==> src/rtl/video_fetch_fifo_if.sv <==
// Memory read bus between the video prefetch stage (master) and the
// memory arbiter (slave). A read is held on mem_strobe with a stable
// mem_addr until the slave answers with mem_ready and valid mem_data.
interface video_fetch_fifo_if #(
  parameter int ADDR_WIDTH = 30
) ();

  logic [ADDR_WIDTH-1:0] mem_addr;
  logic                  mem_strobe;
  logic                  mem_ready;
  logic [31:0]           mem_data;

  modport master (
    output mem_addr,
    output mem_strobe,
    input  mem_ready,
    input  mem_data
  );

  modport slave (
    input  mem_addr,
    input  mem_strobe,
    output mem_ready,
    output mem_data
  );

endinterface

==> src/rtl/video_fetch_fifo.sv <==
// Pixel prefetch stage feeding the 640x480 timing generator.
// Fetches 32-bit pixel words over the strobe/ready memory bus into a
// small FIFO and presents the FIFO head as bright/red/green/blue bytes.
// A vsync rising edge restarts the frame at base_addr; a line_repeat
// rising edge makes the fetch side re-read the current line once.
module video_fetch_fifo #(
  parameter int ADDR_WIDTH = 30,
  parameter int FIFO_LOG2  = 4,
  parameter int LINE_WORDS = 640
) (
  input  logic                  clk_pixel,
  input  logic                  reset_n,
  input  logic [ADDR_WIDTH-1:0] base_addr,
  input  logic                  vga_vsync,
  input  logic                  line_repeat,
  input  logic                  fetch_next,
  video_fetch_fifo_if.master    mem,
  output logic [7:0]            red_byte,
  output logic [7:0]            green_byte,
  output logic [7:0]            blue_byte,
  output logic [7:0]            bright_byte,
  output logic                  underflow
);

  localparam int DEPTH = 2 ** FIFO_LOG2;
  localparam int CW    = $clog2(LINE_WORDS + 1);

  typedef enum logic [1:0] {
    IDLE,
    REQ,
    DISCARD
  } state_t;

  state_t                state;
  state_t                state_next;

  logic                  vsync_q;
  logic                  line_repeat_q;
  logic                  vsync_rise;
  logic                  repeat_rise;

  logic [31:0]           fifo_mem [DEPTH];
  logic [FIFO_LOG2:0]    wr_ptr;
  logic [FIFO_LOG2:0]    rd_ptr;
  logic                  fifo_empty;
  logic                  fifo_full;
  logic                  push;
  logic                  pop;

  logic [ADDR_WIDTH-1:0] next_addr;
  logic [ADDR_WIDTH-1:0] line_start;
  logic [CW-1:0]         word_count;
  logic                  line_end;
  logic                  repeat_pending;
  logic [31:0]           head_word;

  assign vsync_rise  = vga_vsync & ~vsync_q;
  assign repeat_rise = line_repeat & ~line_repeat_q;

  // Equal low bits with differing wrap bits means full; identical pointers mean empty.
  assign fifo_empty = (wr_ptr == rd_ptr);
  assign fifo_full  = (wr_ptr[FIFO_LOG2] != rd_ptr[FIFO_LOG2]) &&
                      (wr_ptr[FIFO_LOG2-1:0] == rd_ptr[FIFO_LOG2-1:0]);

  // A completed read lands in the FIFO unless a frame restart flushes it away.
  assign push     = (state == REQ) && mem.mem_ready && !vsync_rise;
  assign pop      = fetch_next && !fifo_empty;
  assign line_end = push && (word_count == CW'(LINE_WORDS - 1));

  // Registered copies of vsync and line_repeat for rising-edge detection.
  always_ff @(posedge clk_pixel or negedge reset_n) begin
    if (!reset_n) begin
      vsync_q       <= 1'b0;
      line_repeat_q <= 1'b0;
    end else begin
      vsync_q       <= vga_vsync;
      line_repeat_q <= line_repeat;
    end
  end

  // Fetch FSM state register.
  always_ff @(posedge clk_pixel or negedge reset_n) begin
    if (!reset_n) begin
      state <= IDLE;
    end else begin
      state <= state_next;
    end
  end

  // Next state: only issue a read when a FIFO slot is free for it; a read caught by vsync is drained, never withdrawn.
  always_comb begin
    state_next = state;
    case (state)
      IDLE: begin
        if (!vga_vsync && !fifo_full) begin
          state_next = REQ;
        end
      end
      REQ: begin
        if (mem.mem_ready) begin
          state_next = IDLE;
        end else if (vsync_rise) begin
          state_next = DISCARD;
        end
      end
      DISCARD: begin
        if (mem.mem_ready) begin
          state_next = IDLE;
        end
      end
      default: state_next = IDLE;
    endcase
  end

  // Strobe stays asserted for both live and discarded reads.
  always_comb begin
    mem.mem_strobe = 1'b0;
    if ((state == REQ) || (state == DISCARD)) begin
      mem.mem_strobe = 1'b1;
    end
  end

  // Latch the read address as a new request is launched so it stays stable until ready.
  always_ff @(posedge clk_pixel or negedge reset_n) begin
    if (!reset_n) begin
      mem.mem_addr <= '0;
    end else if ((state == IDLE) && (state_next == REQ)) begin
      mem.mem_addr <= next_addr;
    end
  end

  // Frame and line address tracking, including the line re-fetch at a line boundary.
  always_ff @(posedge clk_pixel or negedge reset_n) begin
    if (!reset_n) begin
      next_addr  <= '0;
      line_start <= '0;
      word_count <= '0;
    end else if (vsync_rise) begin
      next_addr  <= base_addr;
      line_start <= base_addr;
      word_count <= '0;
    end else if (push) begin
      if (line_end) begin
        word_count <= '0;
        if (repeat_pending) begin
          next_addr <= line_start;
        end else begin
          next_addr  <= next_addr + 1'b1;
          line_start <= next_addr + 1'b1;
        end
      end else begin
        word_count <= word_count + 1'b1;
        next_addr  <= next_addr + 1'b1;
      end
    end
  end

  // Remember a line_repeat edge until the fetch side reaches the end of the line.
  always_ff @(posedge clk_pixel or negedge reset_n) begin
    if (!reset_n) begin
      repeat_pending <= 1'b0;
    end else if (vsync_rise) begin
      repeat_pending <= 1'b0;
    end else begin
      repeat_pending <= (repeat_pending && !line_end) || repeat_rise;
    end
  end

  // FIFO pointers: flush on frame restart, otherwise push and pop independently.
  always_ff @(posedge clk_pixel or negedge reset_n) begin
    if (!reset_n) begin
      wr_ptr <= '0;
      rd_ptr <= '0;
    end else if (vsync_rise) begin
      wr_ptr <= '0;
      rd_ptr <= '0;
    end else begin
      if (push) begin
        wr_ptr <= wr_ptr + 1'b1;
      end
      if (pop) begin
        rd_ptr <= rd_ptr + 1'b1;
      end
    end
  end

  // FIFO storage; contents are only visible through the head when not empty.
  always_ff @(posedge clk_pixel) begin
    if (push) begin
      fifo_mem[wr_ptr[FIFO_LOG2-1:0]] <= mem.mem_data;
    end
  end

  // Sticky underflow flag, cleared at the start of each frame.
  always_ff @(posedge clk_pixel or negedge reset_n) begin
    if (!reset_n) begin
      underflow <= 1'b0;
    end else if (vsync_rise) begin
      underflow <= 1'b0;
    end else if (fetch_next && fifo_empty) begin
      underflow <= 1'b1;
    end
  end

  // Present the FIFO head ahead of the pop; an empty FIFO shows black.
  always_comb begin
    head_word   = fifo_mem[rd_ptr[FIFO_LOG2-1:0]];
    bright_byte = 8'h00;
    red_byte    = 8'h00;
    green_byte  = 8'h00;
    blue_byte   = 8'h00;
    if (!fifo_empty) begin
      bright_byte = head_word[31:24];
      red_byte    = head_word[23:16];
      green_byte  = head_word[15:8];
      blue_byte   = head_word[7:0];
    end
  end

endmodule
==> src/flat_wrapper.sv <==
// flat-port wrapper written by rule: the top's interface ports become plain ports
module video_fetch_fifo_flat 
#(
  parameter int ADDR_WIDTH = 30,
  parameter int FIFO_LOG2  = 4,
  parameter int LINE_WORDS = 640
)
  (clk_pixel, reset_n, base_addr, vga_vsync, line_repeat, fetch_next, red_byte, green_byte, blue_byte, bright_byte, underflow, mem_mem_addr, mem_mem_strobe, mem_mem_ready, mem_mem_data);
  video_fetch_fifo_if #(.ADDR_WIDTH(ADDR_WIDTH)) mem_i ();
  input  logic clk_pixel;
  input  logic reset_n;
  input  logic [ADDR_WIDTH-1:0] base_addr;
  input  logic vga_vsync;
  input  logic line_repeat;
  input  logic fetch_next;
  output logic [7:0] red_byte;
  output logic [7:0] green_byte;
  output logic [7:0] blue_byte;
  output logic [7:0] bright_byte;
  output logic underflow;
  output wire logic [$bits(mem_i.mem_addr)-1:0] mem_mem_addr;
  output wire logic [$bits(mem_i.mem_strobe)-1:0] mem_mem_strobe;
  input wire logic [$bits(mem_i.mem_ready)-1:0] mem_mem_ready;
  input wire logic [$bits(mem_i.mem_data)-1:0] mem_mem_data;
  assign mem_mem_addr = mem_i.mem_addr;
  assign mem_mem_strobe = mem_i.mem_strobe;
  assign mem_i.mem_ready = mem_mem_ready;
  assign mem_i.mem_data = mem_mem_data;
  video_fetch_fifo #(.ADDR_WIDTH(ADDR_WIDTH), .FIFO_LOG2(FIFO_LOG2), .LINE_WORDS(LINE_WORDS)) u_core (.clk_pixel(clk_pixel), .reset_n(reset_n), .base_addr(base_addr), .vga_vsync(vga_vsync), .line_repeat(line_repeat), .fetch_next(fetch_next), .mem(mem_i), .red_byte(red_byte), .green_byte(green_byte), .blue_byte(blue_byte), .bright_byte(bright_byte), .underflow(underflow));
endmodule
==> config.mk <==
export PLATFORM = asap7
export DESIGN_NAME = video_fetch_fifo_flat
export DESIGN_NICKNAME = d
export VERILOG_FILES = /design/src/rtl/video_fetch_fifo_if.sv /design/src/rtl/video_fetch_fifo.sv /design/src/flat_wrapper.sv
export SDC_FILE = /design/constraint.sdc
export NUM_CORES = 1
export LEC_CHECK = 0
export ABC_CLOCK_PERIOD_IN_PS = 817
export BUFFER_PORTS_ARGS = -buffer_cell BUFx2_ASAP7_75t_R
export CORE_ASPECT_RATIO = 0.9
export CORE_UTILIZATION = 31
export CORNER = TC
export CTS_CLUSTER_SIZE = 12
export DETAILED_ROUTE_END_ITERATION = 8
export PLACE_DENSITY = 0.55
export SLEW_MARGIN = 20
export SYNTH_ARGS = -nofsm -noshare
export SYNTH_HDL_FRONTEND = slang
export SYNTH_SLANG_ARGS = --single-unit
==> constraint.sdc <==
# times in ps, capacitances in fF
create_clock -name clk_pixel -period 817 [get_ports clk_pixel]
set_input_delay 81.7 -clock clk_pixel [delete_from_list [all_inputs] [get_ports clk_pixel]]
set_output_delay 81.7 -clock clk_pixel [all_outputs]
set_load 10 [all_outputs]
==> asap7_excerpts/config.mk <==
# Some lines of asap7/config.mk
# A value set with ?= is a default, which the design's own settings replace.
export DONT_USE_CELLS          = *x1p*_ASAP7* *xp*_ASAP7*
export DONT_USE_CELLS          += SDF* ICG*
export IO_PLACER_H             ?= M4
export IO_PLACER_V             ?= M5
export PLACE_DENSITY ?= 0.60
export MIN_ROUTING_LAYER       ?= M2
export MIN_CLK_ROUTING_LAYER   ?= M4
export MAX_ROUTING_LAYER       ?= M7
==> asap7_excerpts/tech.lef <==
# Some lines of asap7/lef/asap7_tech_1x_201209.lef
LAYER M1
  TYPE ROUTING ;
  DIRECTION VERTICAL ;
  PITCH 0.036 ;
  WIDTH 0.018 ;
END M1
LAYER M2
  TYPE ROUTING ;
  DIRECTION HORIZONTAL ;
  WIDTH 0.018 ;
  PITCH 0.045 0.036 ;
END M2
LAYER M3
  TYPE ROUTING ;
  DIRECTION VERTICAL ;
  PITCH 0.036 ;
  WIDTH 0.018 ;
END M3
LAYER M4
  TYPE ROUTING ;
  DIRECTION HORIZONTAL ;
  PITCH 0.048 ;
  WIDTH 0.024 ;
END M4
LAYER M5
  TYPE ROUTING ;
  DIRECTION VERTICAL ;
  PITCH 0.048 ;
  WIDTH 0.024 ;
END M5
LAYER M6
  TYPE ROUTING ;
  DIRECTION HORIZONTAL ;
  PITCH 0.064 ;
  WIDTH 0.032 ;
END M6
LAYER M7
  TYPE ROUTING ;
  DIRECTION VERTICAL ;
  PITCH 0.064 ;
  WIDTH 0.032 ;
  TYPE ROUTING ;
  DIRECTION VERTICAL ;
END M7
# Some lines of asap7/lef/asap7sc7p5t_28_R_1x_220121a.lef
SITE asap7sc7p5t
  CLASS CORE ;
  SIZE 0.054 BY 0.270 ;
END asap7sc7p5t
==> asap7_excerpts/setRC.tcl <==
# Some lines of asap7/setRC.tcl
# kohm/um and fF/um, for estimates until the routed wires are extracted.
set_layer_rc -layer M2 -resistance 4.62311E-02 -capacitance 1.84542E-01
set_layer_rc -layer M3 -resistance 3.63251E-02 -capacitance 1.53955E-01
set_layer_rc -layer M4 -resistance 2.03083E-02 -capacitance 1.89434E-01
set_layer_rc -layer M5 -resistance 1.93005E-02 -capacitance 1.71593E-01
set_layer_rc -layer M6 -resistance 1.18619E-02 -capacitance 1.76146E-01
set_layer_rc -layer M7 -resistance 1.25311E-02 -capacitance 1.47030E-01
set_wire_rc -signal -resistance 3.23151E-02 -capacitance 1.73323E-01
set_wire_rc -clock -resistance 5.13971E-02 -capacitance 1.44549E-01
==> asap7_excerpts/cells.lib <==
/* Excerpt of the cell library that the flow read, with its values unchanged. It holds, for a
   selection of cell families, the type with the most instances after synthesis. It also covers part
   of the worst setup path after synthesis. Delay tables are given for some arcs of that path, cut
   to the rows and columns near its slews and loads. Further tables are examples, with their first
   few index points only. All files have the units and conditions of the first. Other cells,
   attributes and tables are omitted. */
/* asap7/lib/NLDM/asap7sc7p5t_AO_RVT_TT_nldm_211120.lib.gz */
library (asap7sc7p5t_AO_RVT_TT_nldm_211120) {
  delay_model : table_lookup;
  capacitive_load_unit (1,ff);
  leakage_power_unit : "1pW";
  time_unit : "1ps";
  voltage_unit : "1V";
  nom_temperature : 25;
  nom_voltage : 0.7;
  operating_conditions (PVT_0P7V_25C) {
    process : 1;
    temperature : 25;
    voltage : 0.7;
  }
  cell (AO21x1_ASAP7_75t_R) {
    area : 0.08748;
    leakage_power () {
      value : 121.333;
    }
    pin (Y) {
      direction : output;
      function : "(A1 * A2) + (B)";
    }
    pin (A1) {
      direction : input;
      capacitance : 0.556025;
      rise_capacitance : 0.556025;
      fall_capacitance : 0.547479;
    }
    pin (A2) {
      direction : input;
      capacitance : 0.57002;
      rise_capacitance : 0.57002;
      fall_capacitance : 0.56961;
    }
    pin (B) {
      direction : input;
      capacitance : 0.570737;
      rise_capacitance : 0.56451;
      fall_capacitance : 0.570737;
    }
  }
}
/* asap7/lib/NLDM/asap7sc7p5t_INVBUF_RVT_TT_nldm_220122.lib.gz */
library (asap7sc7p5t_INVBUF_RVT_TT_nldm_211120) {
  lu_table_template (delay_template_7x7_x1) {
    variable_1 : input_net_transition;
    variable_2 : total_output_net_capacitance;
  }
  cell (BUFx2_ASAP7_75t_R) {
    area : 0.0729;
    pin (Y) {
      direction : output;
      function : "A";
      timing () {
        related_pin : "A";
        timing_sense : positive_unate;
        timing_type : combinational;
        cell_fall (delay_template_7x7_x1) {
          index_1 ("10, 20, 40, 80");
          index_2 ("2.88, 5.76, 11.52");
          values ( \
            "23.2247, 28.4881, 38.1668", \
            "26.8191, 32.0155, 41.7962", \
            "33.4216, 38.7057, 48.4234", \
            "42.5447, 48.1008, 57.9234" \
          );
        }
      }
    }
    pin (A) {
      direction : input;
      capacitance : 0.534279;
      rise_capacitance : 0.534279;
      fall_capacitance : 0.53423;
    }
  }
  cell (INVx1_ASAP7_75t_R) {
    area : 0.04374;
    leakage_power () {
      value : 51.1588;
    }
    pin (Y) {
      direction : output;
      function : "!A";
    }
    pin (A) {
      direction : input;
      capacitance : 0.619928;
      rise_capacitance : 0.619928;
      fall_capacitance : 0.619647;
    }
  }
}
/* asap7/lib/NLDM/asap7sc7p5t_OA_RVT_TT_nldm_211120.lib.gz */
library (asap7sc7p5t_OA_RVT_TT_nldm_211120) {
  lu_table_template (delay_template_7x7_x1) {
    variable_1 : input_net_transition;
    variable_2 : total_output_net_capacitance;
  }
  cell (OA211x2_ASAP7_75t_R) {
    area : 0.11664;
    pin (Y) {
      direction : output;
      function : "(A1 * B * C) + (A2 * B * C)";
      timing () {
        related_pin : "A1";
        timing_sense : positive_unate;
        timing_type : combinational;
        cell_fall (delay_template_7x7_x1) {
          index_1 ("20, 40, 80");
          index_2 ("1.44, 2.88");
          values ( \
            "35.2463, 39.199", \
            "40.2139, 44.1153", \
            "48.3965, 52.5205" \
          );
        }
      }
    }
    pin (A1) {
      direction : input;
      capacitance : 0.488092;
      rise_capacitance : 0.483123;
      fall_capacitance : 0.488092;
    }
    pin (A2) {
      direction : input;
      capacitance : 0.516908;
      rise_capacitance : 0.516651;
      fall_capacitance : 0.516908;
    }
    pin (B) {
      direction : input;
      capacitance : 0.393812;
      rise_capacitance : 0.393812;
      fall_capacitance : 0.387549;
    }
    pin (C) {
      direction : input;
      capacitance : 0.404454;
      rise_capacitance : 0.404454;
      fall_capacitance : 0.395856;
    }
  }
  cell (OA21x2_ASAP7_75t_R) {
    area : 0.10206;
    pin (Y) {
      direction : output;
      function : "(A1 * B) + (A2 * B)";
      timing () {
        related_pin : "A1";
        timing_sense : positive_unate;
        timing_type : combinational;
        cell_fall (delay_template_7x7_x1) {
          index_1 ("5, 10");
          index_2 ("5.76, 11.52");
          values ( \
            "33.0815, 43.1277", \
            "34.3381, 44.4101" \
          );
        }
      }
    }
    pin (A1) {
      direction : input;
      capacitance : 0.554684;
      rise_capacitance : 0.547145;
      fall_capacitance : 0.554684;
    }
    pin (A2) {
      direction : input;
      capacitance : 0.584891;
      rise_capacitance : 0.583924;
      fall_capacitance : 0.584891;
    }
    pin (B) {
      direction : input;
      capacitance : 0.572654;
      rise_capacitance : 0.572654;
      fall_capacitance : 0.565111;
    }
  }
}
/* asap7/lib/NLDM/asap7sc7p5t_SEQ_RVT_TT_nldm_220123.lib */
library (asap7sc7p5t_SEQ_RVT_TT_nldm_220123) {
  lu_table_template (delay_template_7x7) {
    variable_1 : input_net_transition;
    variable_2 : total_output_net_capacitance;
  }
  power_lut_template (passive_power_template_7x1) {
    variable_1 : input_transition_time;
  }
  cell (DFFASRHQNx1_ASAP7_75t_R) {
    area : 0.37908;
    pin (QN) {
      direction : output;
      function : "IQN";
      timing () {
        related_pin : "CLK";
        timing_sense : non_unate;
        timing_type : rising_edge;
        cell_fall (delay_template_7x7) {
          index_1 ("5, 10");
          index_2 ("0.72, 1.44, 2.88, 5.76");
          values ( \
            "52.3163, 58.133, 67.2161, 80.6453", \
            "54.0278, 59.8579, 68.9454, 82.3745" \
          );
        }
      }
    }
    pin (CLK) {
      direction : input;
      capacitance : 0.462899;
      rise_capacitance : 0.462899;
      fall_capacitance : 0.461096;
    }
    pin (D) {
      direction : input;
      capacitance : 0.561679;
      rise_capacitance : 0.561679;
      fall_capacitance : 0.558755;
    }
    pin (RESETN) {
      direction : input;
      capacitance : 0.73979;
      rise_capacitance : 0.73979;
      fall_capacitance : 0.737324;
    }
    pin (SETN) {
      direction : input;
      capacitance : 1.07945;
      rise_capacitance : 1.07724;
      fall_capacitance : 1.07945;
    }
    ff (IQN,IQNN) {
      clear : "!SETN";
      clocked_on : "CLK";
      next_state : "!D";
      preset : "!RESETN";
    }
  }
  cell (DFFHQNx1_ASAP7_75t_R) {
    area : 0.2916;
    leakage_power () {
      value : 229.737;
    }
    pin (QN) {
      direction : output;
      function : "IQN";
    }
    pin (CLK) {
      direction : input;
      capacitance : 0.474736;
      rise_capacitance : 0.474467;
      fall_capacitance : 0.474736;
      internal_power () {
        when : "(!D * !QN)";
        fall_power (passive_power_template_7x1) {
          index_1 ("5, 10, 20");
          values ( \
            "0.573837, 0.570405, 0.564506" \
          );
        }
      }
    }
    pin (D) {
      direction : input;
      capacitance : 0.558822;
      rise_capacitance : 0.558822;
      fall_capacitance : 0.555706;
    }
    ff (IQN,IQNN) {
      clocked_on : "CLK";
      next_state : "!D";
    }
  }
}
/* asap7/lib/NLDM/asap7sc7p5t_SIMPLE_RVT_TT_nldm_211120.lib.gz */
library (asap7sc7p5t_SIMPLE_RVT_TT_nldm_211120) {
  lu_table_template (delay_template_7x7_x1) {
    variable_1 : input_net_transition;
    variable_2 : total_output_net_capacitance;
  }
  cell (AND3x1_ASAP7_75t_R) {
    area : 0.08748;
    pin (Y) {
      direction : output;
      function : "(A * B * C)";
      timing () {
        related_pin : "C";
        timing_sense : positive_unate;
        timing_type : combinational;
        cell_fall (delay_template_7x7_x1) {
          index_1 ("10, 20");
          index_2 ("0.72, 1.44");
          values ( \
            "17.0598, 19.7513", \
            "20.4921, 23.1757" \
          );
        }
      }
    }
    pin (A) {
      direction : input;
      capacitance : 0.589755;
      rise_capacitance : 0.589102;
      fall_capacitance : 0.589755;
    }
    pin (B) {
      direction : input;
      capacitance : 0.553015;
      rise_capacitance : 0.553015;
      fall_capacitance : 0.541101;
    }
    pin (C) {
      direction : input;
      capacitance : 0.55229;
      rise_capacitance : 0.55229;
      fall_capacitance : 0.539277;
    }
  }
  cell (NOR2x1_ASAP7_75t_R) {
    area : 0.08748;
    leakage_power () {
      value : 82.0628;
    }
    pin (Y) {
      direction : output;
      function : "(!A * !B)";
    }
    pin (A) {
      direction : input;
      capacitance : 1.00136;
      rise_capacitance : 0.963743;
      fall_capacitance : 1.00136;
    }
    pin (B) {
      direction : input;
      capacitance : 1.01718;
      rise_capacitance : 1.01718;
      fall_capacitance : 1.01471;
    }
  }
  cell (OR3x1_ASAP7_75t_R) {
    area : 0.08748;
    pin (Y) {
      direction : output;
      function : "(A) + (B) + (C)";
      timing () {
        related_pin : "C";
        timing_sense : positive_unate;
        timing_type : combinational;
        cell_fall (delay_template_7x7_x1) {
          index_1 ("10, 20");
          index_2 ("0.72, 1.44");
          values ( \
            "29.074, 32.6708", \
            "31.1625, 34.7543" \
          );
        }
      }
    }
    pin (A) {
      direction : input;
      capacitance : 0.591509;
      rise_capacitance : 0.591509;
      fall_capacitance : 0.589412;
    }
    pin (B) {
      direction : input;
      capacitance : 0.553062;
      rise_capacitance : 0.541743;
      fall_capacitance : 0.553062;
    }
    pin (C) {
      direction : input;
      capacitance : 0.553348;
      rise_capacitance : 0.540973;
      fall_capacitance : 0.553348;
    }
  }
}
======== Word-level counts from Yosys, hierarchy flattened ========
Memory sizes are Yosys's and may differ from the RTL's.
Index checks and enable logic that the tools add are counted.
storage, ports and cells
  register bits after elaboration ......... 116
  memory bits (writable) .................. 512
  input bits .............................. 68
  word-level logic and storage cells ...... 78
  memories kept ........................... 1
operators by class
  add/sub/neg operators ................... 4
  eq/ne operators ......................... 7
  muxes and demuxes ....................... 29
  bitwise operators ....................... 4
  reduce and logical (&&, ||, !) cells .... 22
memories
  name             words  width  rd ports  clocked after Yosys merged registers in  write ports  line                    text
  u_core.fifo_mem  16     32     1         0                                        1            video_fetch_fifo.sv:42  logic [31:0] fifo_mem [DEPTH];
operators by type and width
  kind                                           count
  2-to-1 mux 30 bit                              7
  2-to-1 mux 8 bit                               4
  adder 30 x 1 -> 30 bit, second input constant  1
  2-to-1 mux 10 bit                              3
  2-to-1 mux 5 bit                               4
  adder 10 x 1 -> 10 bit, second input constant  1
  adder 5 x 1 -> 5 bit, second input constant    2
  == test 10 bit, second input constant          1
  logical AND 1 bit                              9
  2-to-1 mux 2 bit                               4
  nonzero test 2 bit                             4
  2-to-1 mux 1 bit                               6
  one-hot mux 2 bit (3 select lines)             1
  == test 5 bit                                  1
  logical NOT 1 bit                              5
  == test 2 x 1 -> 1 bit, second input constant  2
  == test 4 bit                                  1
  bitwise AND 1 bit                              2
  == test 2 bit, second input constant           1
  logical NOT 2 bit                              1
  logical OR 1 bit                               2
  NOT 1 bit                                      2
  AND reduction 2 bit                            1
  != test 1 bit                                  1

======== Depth between registers and ports, before layout ========
  word-level depth ........................ 9
  mapped depth ............................ 9
  depth with buffers taken out ............ 6

======== Least setup slack after synthesis ========
OpenSTA, ideal clock, no wires.
  path kind ............................... reg2out
  from .................................... register u_core.rd_ptr[1]
  to ...................................... output port blue_byte[4]
  arrival ................................. 289.9 ps
  required time ........................... 735.3 ps
  slack ................................... 445.4 ps
  stages on the path, launching flop included .. 8
  path through ............................ DFFASRHQNx1 BUFx2 BUFx2 BUFx2 OA211x2 OR3x1 AND3x1 OA21x2
on the way
  word-level cells in the longest chain between the ends .. 2
  elaborated cells between the ends (all ways) .. 3
  those cells by class .................... eq/ne: 1; mux: 1; memory: 1
RTL lines
  item                                                               line                     text
  start: declaration                                                 video_fetch_fifo.sv:44   logic [FIFO_LOG2:0] rd_ptr;
  start signal: assignment                                           video_fetch_fifo.sv:182  rd_ptr <= rd_ptr + 1'b1;
  memory read (16 x 32 bit) / == test 5 bit (equally long branches)  -
  2-to-1 mux 8 bit (*)                                               video_fetch_fifo.sv:212  if (!fifo_empty) begin
  end: declaration                                                   flat_wrapper.sv:18       output logic [7:0] blue_byte;
Mark *: on every way between the ends. The rest lies on a longest branch, timed or not.

======== Worst setup path in the final report ========
  from .................................... register u_core.rd_ptr[0]
  to ...................................... output port red_byte[4]
on the way
  word-level cells in the longest chain between the ends .. 2
  elaborated cells between the ends (all ways) .. 3
  those cells by class .................... eq/ne: 1; mux: 1; memory: 1
RTL lines
  item                                                               line                     text
  memory read (16 x 32 bit) / == test 5 bit (equally long branches)  -
  2-to-1 mux 8 bit (*)                                               video_fetch_fifo.sv:212
  end: declaration                                                   flat_wrapper.sv:16       output logic [7:0] red_byte;
Marked as above.

======== Cells and area after synthesis, for the excerpt's cell types ========
cells by type
  library cell      count  area (um^2)
  AO21x1            524    45.840
  DFFHQNx1          512    149.299
  NOR2x1            437    38.229
  INVx1             355    15.528
  BUFx2             269    19.610
  OA211x2           258    30.093
  OA21x2            170    17.350
  OR3x1             151    13.209
  DFFASRHQNx1       116    43.973
  AND3x1            85     7.436
  other types (31)  587    59.209
  all cells         3464   439.777

======== Slew, load and delay along the worst setup path after synthesis ========
OpenSTA, ideal clock, no wires.
start of the path
  path kind ............................... reg2out
  clock arrival at the launching flip-flop .. 0.0 ps
arc by arc
  library cell  timing arc  transitions  input slew (ps)  fanout  load capacitance (fF)  arc delay (ps)  output arrival (ps)
  DFFASRHQNx1   CLK->QN     rise->fall   0.0              4       2.65                   64.1            64.1
  BUFx2         A->Y        fall->fall   36.5             10      5.34                   36.8            100.8
  BUFx2         A->Y        fall->fall   22.8             10      7.44                   35.8            136.6
  BUFx2         A->Y        fall->fall   29.3             10      4.88                   33.5            170.2
  OA211x2       A1->Y       fall->fall   21.2             1       0.55                   33.1            203.3
  OR3x1         C->Y        fall->fall   12.5             1       0.54                   28.7            232.0
  AND3x1        C->Y        fall->fall   10.9             1       0.55                   16.8            248.7
  OA21x2        A1->Y       fall->fall   7.6              1       10.00                  41.1            289.9
end of the path
  arrival ................................. 289.9 ps
  required time ........................... 735.3 ps
  slack ................................... 445.4 ps

==> results.txt <==
----------------------------------------------------
[Run status]
  Run status ... completed

[Cells and area]
  Number of fill cells in the layout ... 6,565
  Commonest cells after routing, fill and taps aside ... AO21x1_ASAP7_75t_R (524), DFFHQNx1_ASAP7_75t_R (512), NOR2x1_ASAP7_75t_R (437)
  Area added between synthesis and finish ... 6.65%
  Multi-input gate area in the final layout ... 208 sq um
  Final design utilization ... 33.2%
  Antenna Diode Count ... 0
  Leading cell type in the layout, fill and taps excluded ... AO21x1_ASAP7_75t_R
  Total area of sequential cells ... 193 sq um
  Final Net Count ... 3,599
  Layout cell share with drive strength beyond 1 ... 22.2%

[Clock network]
  H-tree level count ... 2
  CTS tree ... done
  CTS sink count ... 628
  CTS root buf ... BUFx8_ASAP7_75t_R
  Worst skew pair latency ... 118 ps
  Clock-pin slew of the registers on the worst-case setup and hold paths ... 13 ps
  # Post-CTS Setup Buffers ... 0
  Number of resized instances in the post-cts repair step ... 0
  Maximum clock insertion buffer count ... 3
  Clock buffers created by TritonCTS ... 58

[Timing]
  Part of the cycle the worst path needs ... 85.7%
  Setup repair after global routing missed its margin ... false
  Setup total negative slack ... 0 ps
  Transition at the pin with the smallest max-transition slack ... 279 ps
  Setup-violating endpoint count in the final report ... 0
  Total count of max-transition violations in the final report ... 0
  Maximum clock rate ... 1430 MHz
  Skew final ... 25.3 ps
  Worst hold margin ... 6.01 ps
  Final number of hold-violating endpoints ... 0
  Relative slew slack ... 12.7%
  Final period demand of the worst path ... 700 ps

[Power and ir drop]
  Switching power as a share of total power ... 37.5%
  Seq pwr share ... 34.4%
  Internal ... 2430 uW
  Power density of the placed cells ... 8300 nW/um^2
  Sw power ... 1460 uW
  Combinational fraction of design power ... 43.6%
  Leakage power figure ... 0.396 uW
  Clk pwr share ... 22.0%
  Worst vdd ir ... 4.76 mV
  Total chip power ... 3890 uW

[Logic synthesis]
  Area of the mapped netlist ... 440 sq um
  Sequential element share of the synthesized area ... 43.9%
  Post-synthesis share of cell area spent on xor and xnor gates ... 1.22%
  Synthesized area per cell ... 0.127 sq um
  Post-synthesis cell type count ... 41
  Complex-gate fraction of the synthesized area ... 24.0%
  Simple-gate area share of the yosys netlist ... 22.1%
  Synthesized instance count ... 3,464
  Synthesized-area fraction occupied by adder cells ... 0%
  Total of warnings raised by yosys ... 1
  Main combinational cell family by area after synthesis ... compound AO/OA/AOI/OAI gates
  Number of register bits inferred by synthesis ... 628

[Die]
  FP Rows ... 132
  Die ar. ... 1570 sq um
  Die outline width ... 41.7 microns
  Starting Density ... 31.1%
  Standard cell core area ... 1410 sq um
  Die span in y ... 37.7 microns
  IO Count ... 132

[Critical path]
  Arr. time, crit path ... 618 ps
  Class of the most critical setup path ... flop to output pin
  Slowest stage cell on the critical path ... DFFASRHQNx1_ASAP7_75t_R
  Critical Path End Type ... output pin
  Most used cell, CP ... BUFx6f_ASAP7_75t_R
  Startpoint types ... flop
  Family with the most delay on the worst path ... buffers and inverters
  Worst R2R Setup Slack ... 219 ps
  Required time worst endpoint ... 735 ps
  Series of cell instances along the critical path ... BUFx6f > BUFx6f > NAND2x1 > OA211x2 > OR3x1 > AND3x1 > OA21x2 > BUFx2
  Longest individual stage delay on the worst path ... 84 ps
  Maximum fanout count along the critical path ... 95
  Count of buffering cells on the critical path with inverters included ... 3

[Place]
  Routability-driven placement congestion ratio ... 0.550
  Quantity of I/O buffers inserted on ports ... 131
  HPWL after DPL ... 6210 microns

[Detailed routing]
  Highest metal layer with signal wires ... M6
  Via/cell ratio ... 7.71
  Overall via count from detail_route ... 29,900
  Sum of M4 wire segment lengths after detailed routing ... 766 microns
  Post-route DRC ... 0
  Count of TritonRoute iterations in the first routing pass ... 4
  Count of routing violations after the opening detailed-route iteration ... 706
  Length of routed wiring on M2 ... 4670 microns
  M3 routed wirelength ... 4810 microns
  Number of antenna-violating nets in the routed design ... 0
  Post-DR wirelength/cell ... 2.70 microns
  Wire length after detailed routing ... 10,500 microns

[Global routing]
  Total grt overflow ... 0
  Total Routing Usage GR ... 7.70%
  Number of global-route vias before repair ... 25,700
  Maximum number of pins on one net before global-route repair ... 153
  Global-route wire length before repair ... 15,300 microns

[Run]
  Number of violations of the max-capacitance limit ... 0

[Worst hold path]
  Type of the worst min-delay path ... input port to async pin

----------------------------------------------------
## layout make-up
| type | instances | area share, % |
|---|---|---|
| clock buffer | 69 | 3.98 |
| clock inverter | 4 | 0.398 |
| inverter | 355 | 3.32 |
| multi-input combinational | 2176 | 44.4 |
| sequential | 628 | 41.2 |
| tap | 331 | 2.06 |
| tie | 116 | 1.08 |
| timing repair buffer | 196 | 3.60 |
## registers in the layout, summed over array words and instances (netlist names)
name and count:
u_core.vsync_q 1, u_core.line_repeat_q 1, u_core.line_start 30, u_core.wr_ptr 5
u_core.rd_ptr 5, u_core.fifo_mem 512, u_core.word_count 10, u_core.next_addr 30
u_core.mem.mem_addr 30, u_core.state 2, u_core.repeat_pending 1, u_core.underflow 1
## power by group through the flow
| stage | clock, uW | sequential [uW] | combinational (uW) |
|---|---|---|---|
| 4_1_cts | 867 | 1340 | 1710 |
| 3_5_place_dp | 0 | 1360 | 1700 |
| 2_1_floorplan | 0 | 1340 | 1470 |
| 5_1_grt | 897 | 1350 | 1780 |
| 6_report | 855 | 1340 | 1700 |
| 3_3_place_gp | 0 | 1370 | 1700 |
## layer usage
layer  vias to the layer above  global-route usage [%]
M1                       11500                       -
M2                       17000                    19.4
M3                        1195                    14.9
M4                         178                    1.92
M5                           2                    1.32
M6                           0                       0
M7                           -                       0
## cell usage after synthesis
cell	instances	area share, %
DFFHQNx1_ASAP7_75t_R	512	34
OR2x2_ASAP7_75t_R	14	0.28
AO222x2_ASAP7_75t_R	4	0.16
OR3x2_ASAP7_75t_R	2	0.046
AND4x1_ASAP7_75t_R	8	0.19
AO22x1_ASAP7_75t_R	1	0.030
AOI22x1_ASAP7_75t_R	1	0.033
AND2x2_ASAP7_75t_R	32	0.64
OAI21x1_ASAP7_75t_R	20	0.53
OR4x2_ASAP7_75t_R	2	0.053
XNOR2x2_ASAP7_75t_R	16	0.58
BUFx2_ASAP7_75t_R	269	4.5
NOR2x2_ASAP7_75t_R	1	0.033
AO221x1_ASAP7_75t_R	27	0.90
INVx1_ASAP7_75t_R	355	3.5
AO31x2_ASAP7_75t_R	1	0.053
TIEHIx1_ASAP7_75t_R	1	0.0099
OR2x4_ASAP7_75t_R	1	0.027
AOI21x1_ASAP7_75t_R	6	0.16
AO21x2_ASAP7_75t_R	1	0.023
OAI22x1_ASAP7_75t_R	4	0.13
OR5x1_ASAP7_75t_R	7	0.19
OA211x2_ASAP7_75t_R	258	6.8
BUFx6f_ASAP7_75t_R	4	0.13
AO21x1_ASAP7_75t_R	524	10
NAND2x1_ASAP7_75t_R	338	6.7
BUFx3_ASAP7_75t_R	31	0.62
AO211x2_ASAP7_75t_R	1	0.053
NOR2x1_ASAP7_75t_R	437	8.7
NOR3x1_ASAP7_75t_R	3	0.11
OA21x2_ASAP7_75t_R	170	3.9
AO32x1_ASAP7_75t_R	25	0.66
DFFASRHQNx1_ASAP7_75t_R	116	10
AND3x1_ASAP7_75t_R	85	1.7
OR4x1_ASAP7_75t_R	16	0.37
AO221x2_ASAP7_75t_R	1	0.036
XNOR2x1_ASAP7_75t_R	5	0.20
OR3x1_ASAP7_75t_R	151	3.0
XOR2x2_ASAP7_75t_R	12	0.44
AND5x1_ASAP7_75t_R	1	0.027
AOI211x1_ASAP7_75t_R	1	0.040
## cell families (layout without fill, tap and decap cells)
logic type                Yosys count  after routing
other                               1            116
and+or+nand+nor                  1098           1098
AOI/OAI and AO/OA                1045           1045
DFF                               628            628
buffers and inverters             659            624
xor gates and xnor gates           33             33
## stage by stage
step / setup slack (ps) / cells / cell area [sq um]
global route: 113 / 3875 / 469
CTS: 149 / 3873 / 469
detailed placement: 235 / 3781 / 447
global placement: 246 / 3779 / 446
floorplan: 445 / 3579 / 445
finish: 117 / 3875 / 469
## worst register-to-register path, stage by stage (launching register included)
cell and delay (ps):
DFFASRHQNx1_ASAP7_75t_R 94, NAND2x1_ASAP7_75t_R 30, BUFx3_ASAP7_75t_R 54, AND4x1_ASAP7_75t_R 86
AND3x1_ASAP7_75t_R 90, AND2x2_ASAP7_75t_R 105, BUFx6f_ASAP7_75t_R 62, NOR2x1_ASAP7_75t_R 26
AO21x1_ASAP7_75t_R 24
## path summary, 6_finish.rpt
| check | start | to | depth (start not counted) |
|---|---|---|---|
| min in group clk_pixel | base_addr[20] | u_core.next_addr[20]$_DFFE_PN0P_ | 3 |
| max | u_core.rd_ptr[0]$_DFFE_PN0P_ | red_byte[4] | 8 |
| max reg2reg | u_core.vsync_q$_DFF_PN0_ | u_core.fifo_mem[13][3]$_DFFE_PP_ | 8 |
| max in group asynchronous | reset_n | u_core.line_start[12]$_DFFE_PN0P_ | 3 |
| min reg2reg | u_core.word_count[9]$_DFFE_PN0P_ | u_core.word_count[9]$_DFFE_PN0P_ | 1 |
| min | reset_n | u_core.mem.mem_addr[18]$_DFFE_PN0P_ | 2 |
## what timing repair did
item | 4_1_cts | 5_1_grt
endpoints found under the hold margin | 81 | 1
setup endpoints to repair | 0 | 0
hold buffers | 19 | 1
Note: power is estimated with default switching activity, not from simulation.
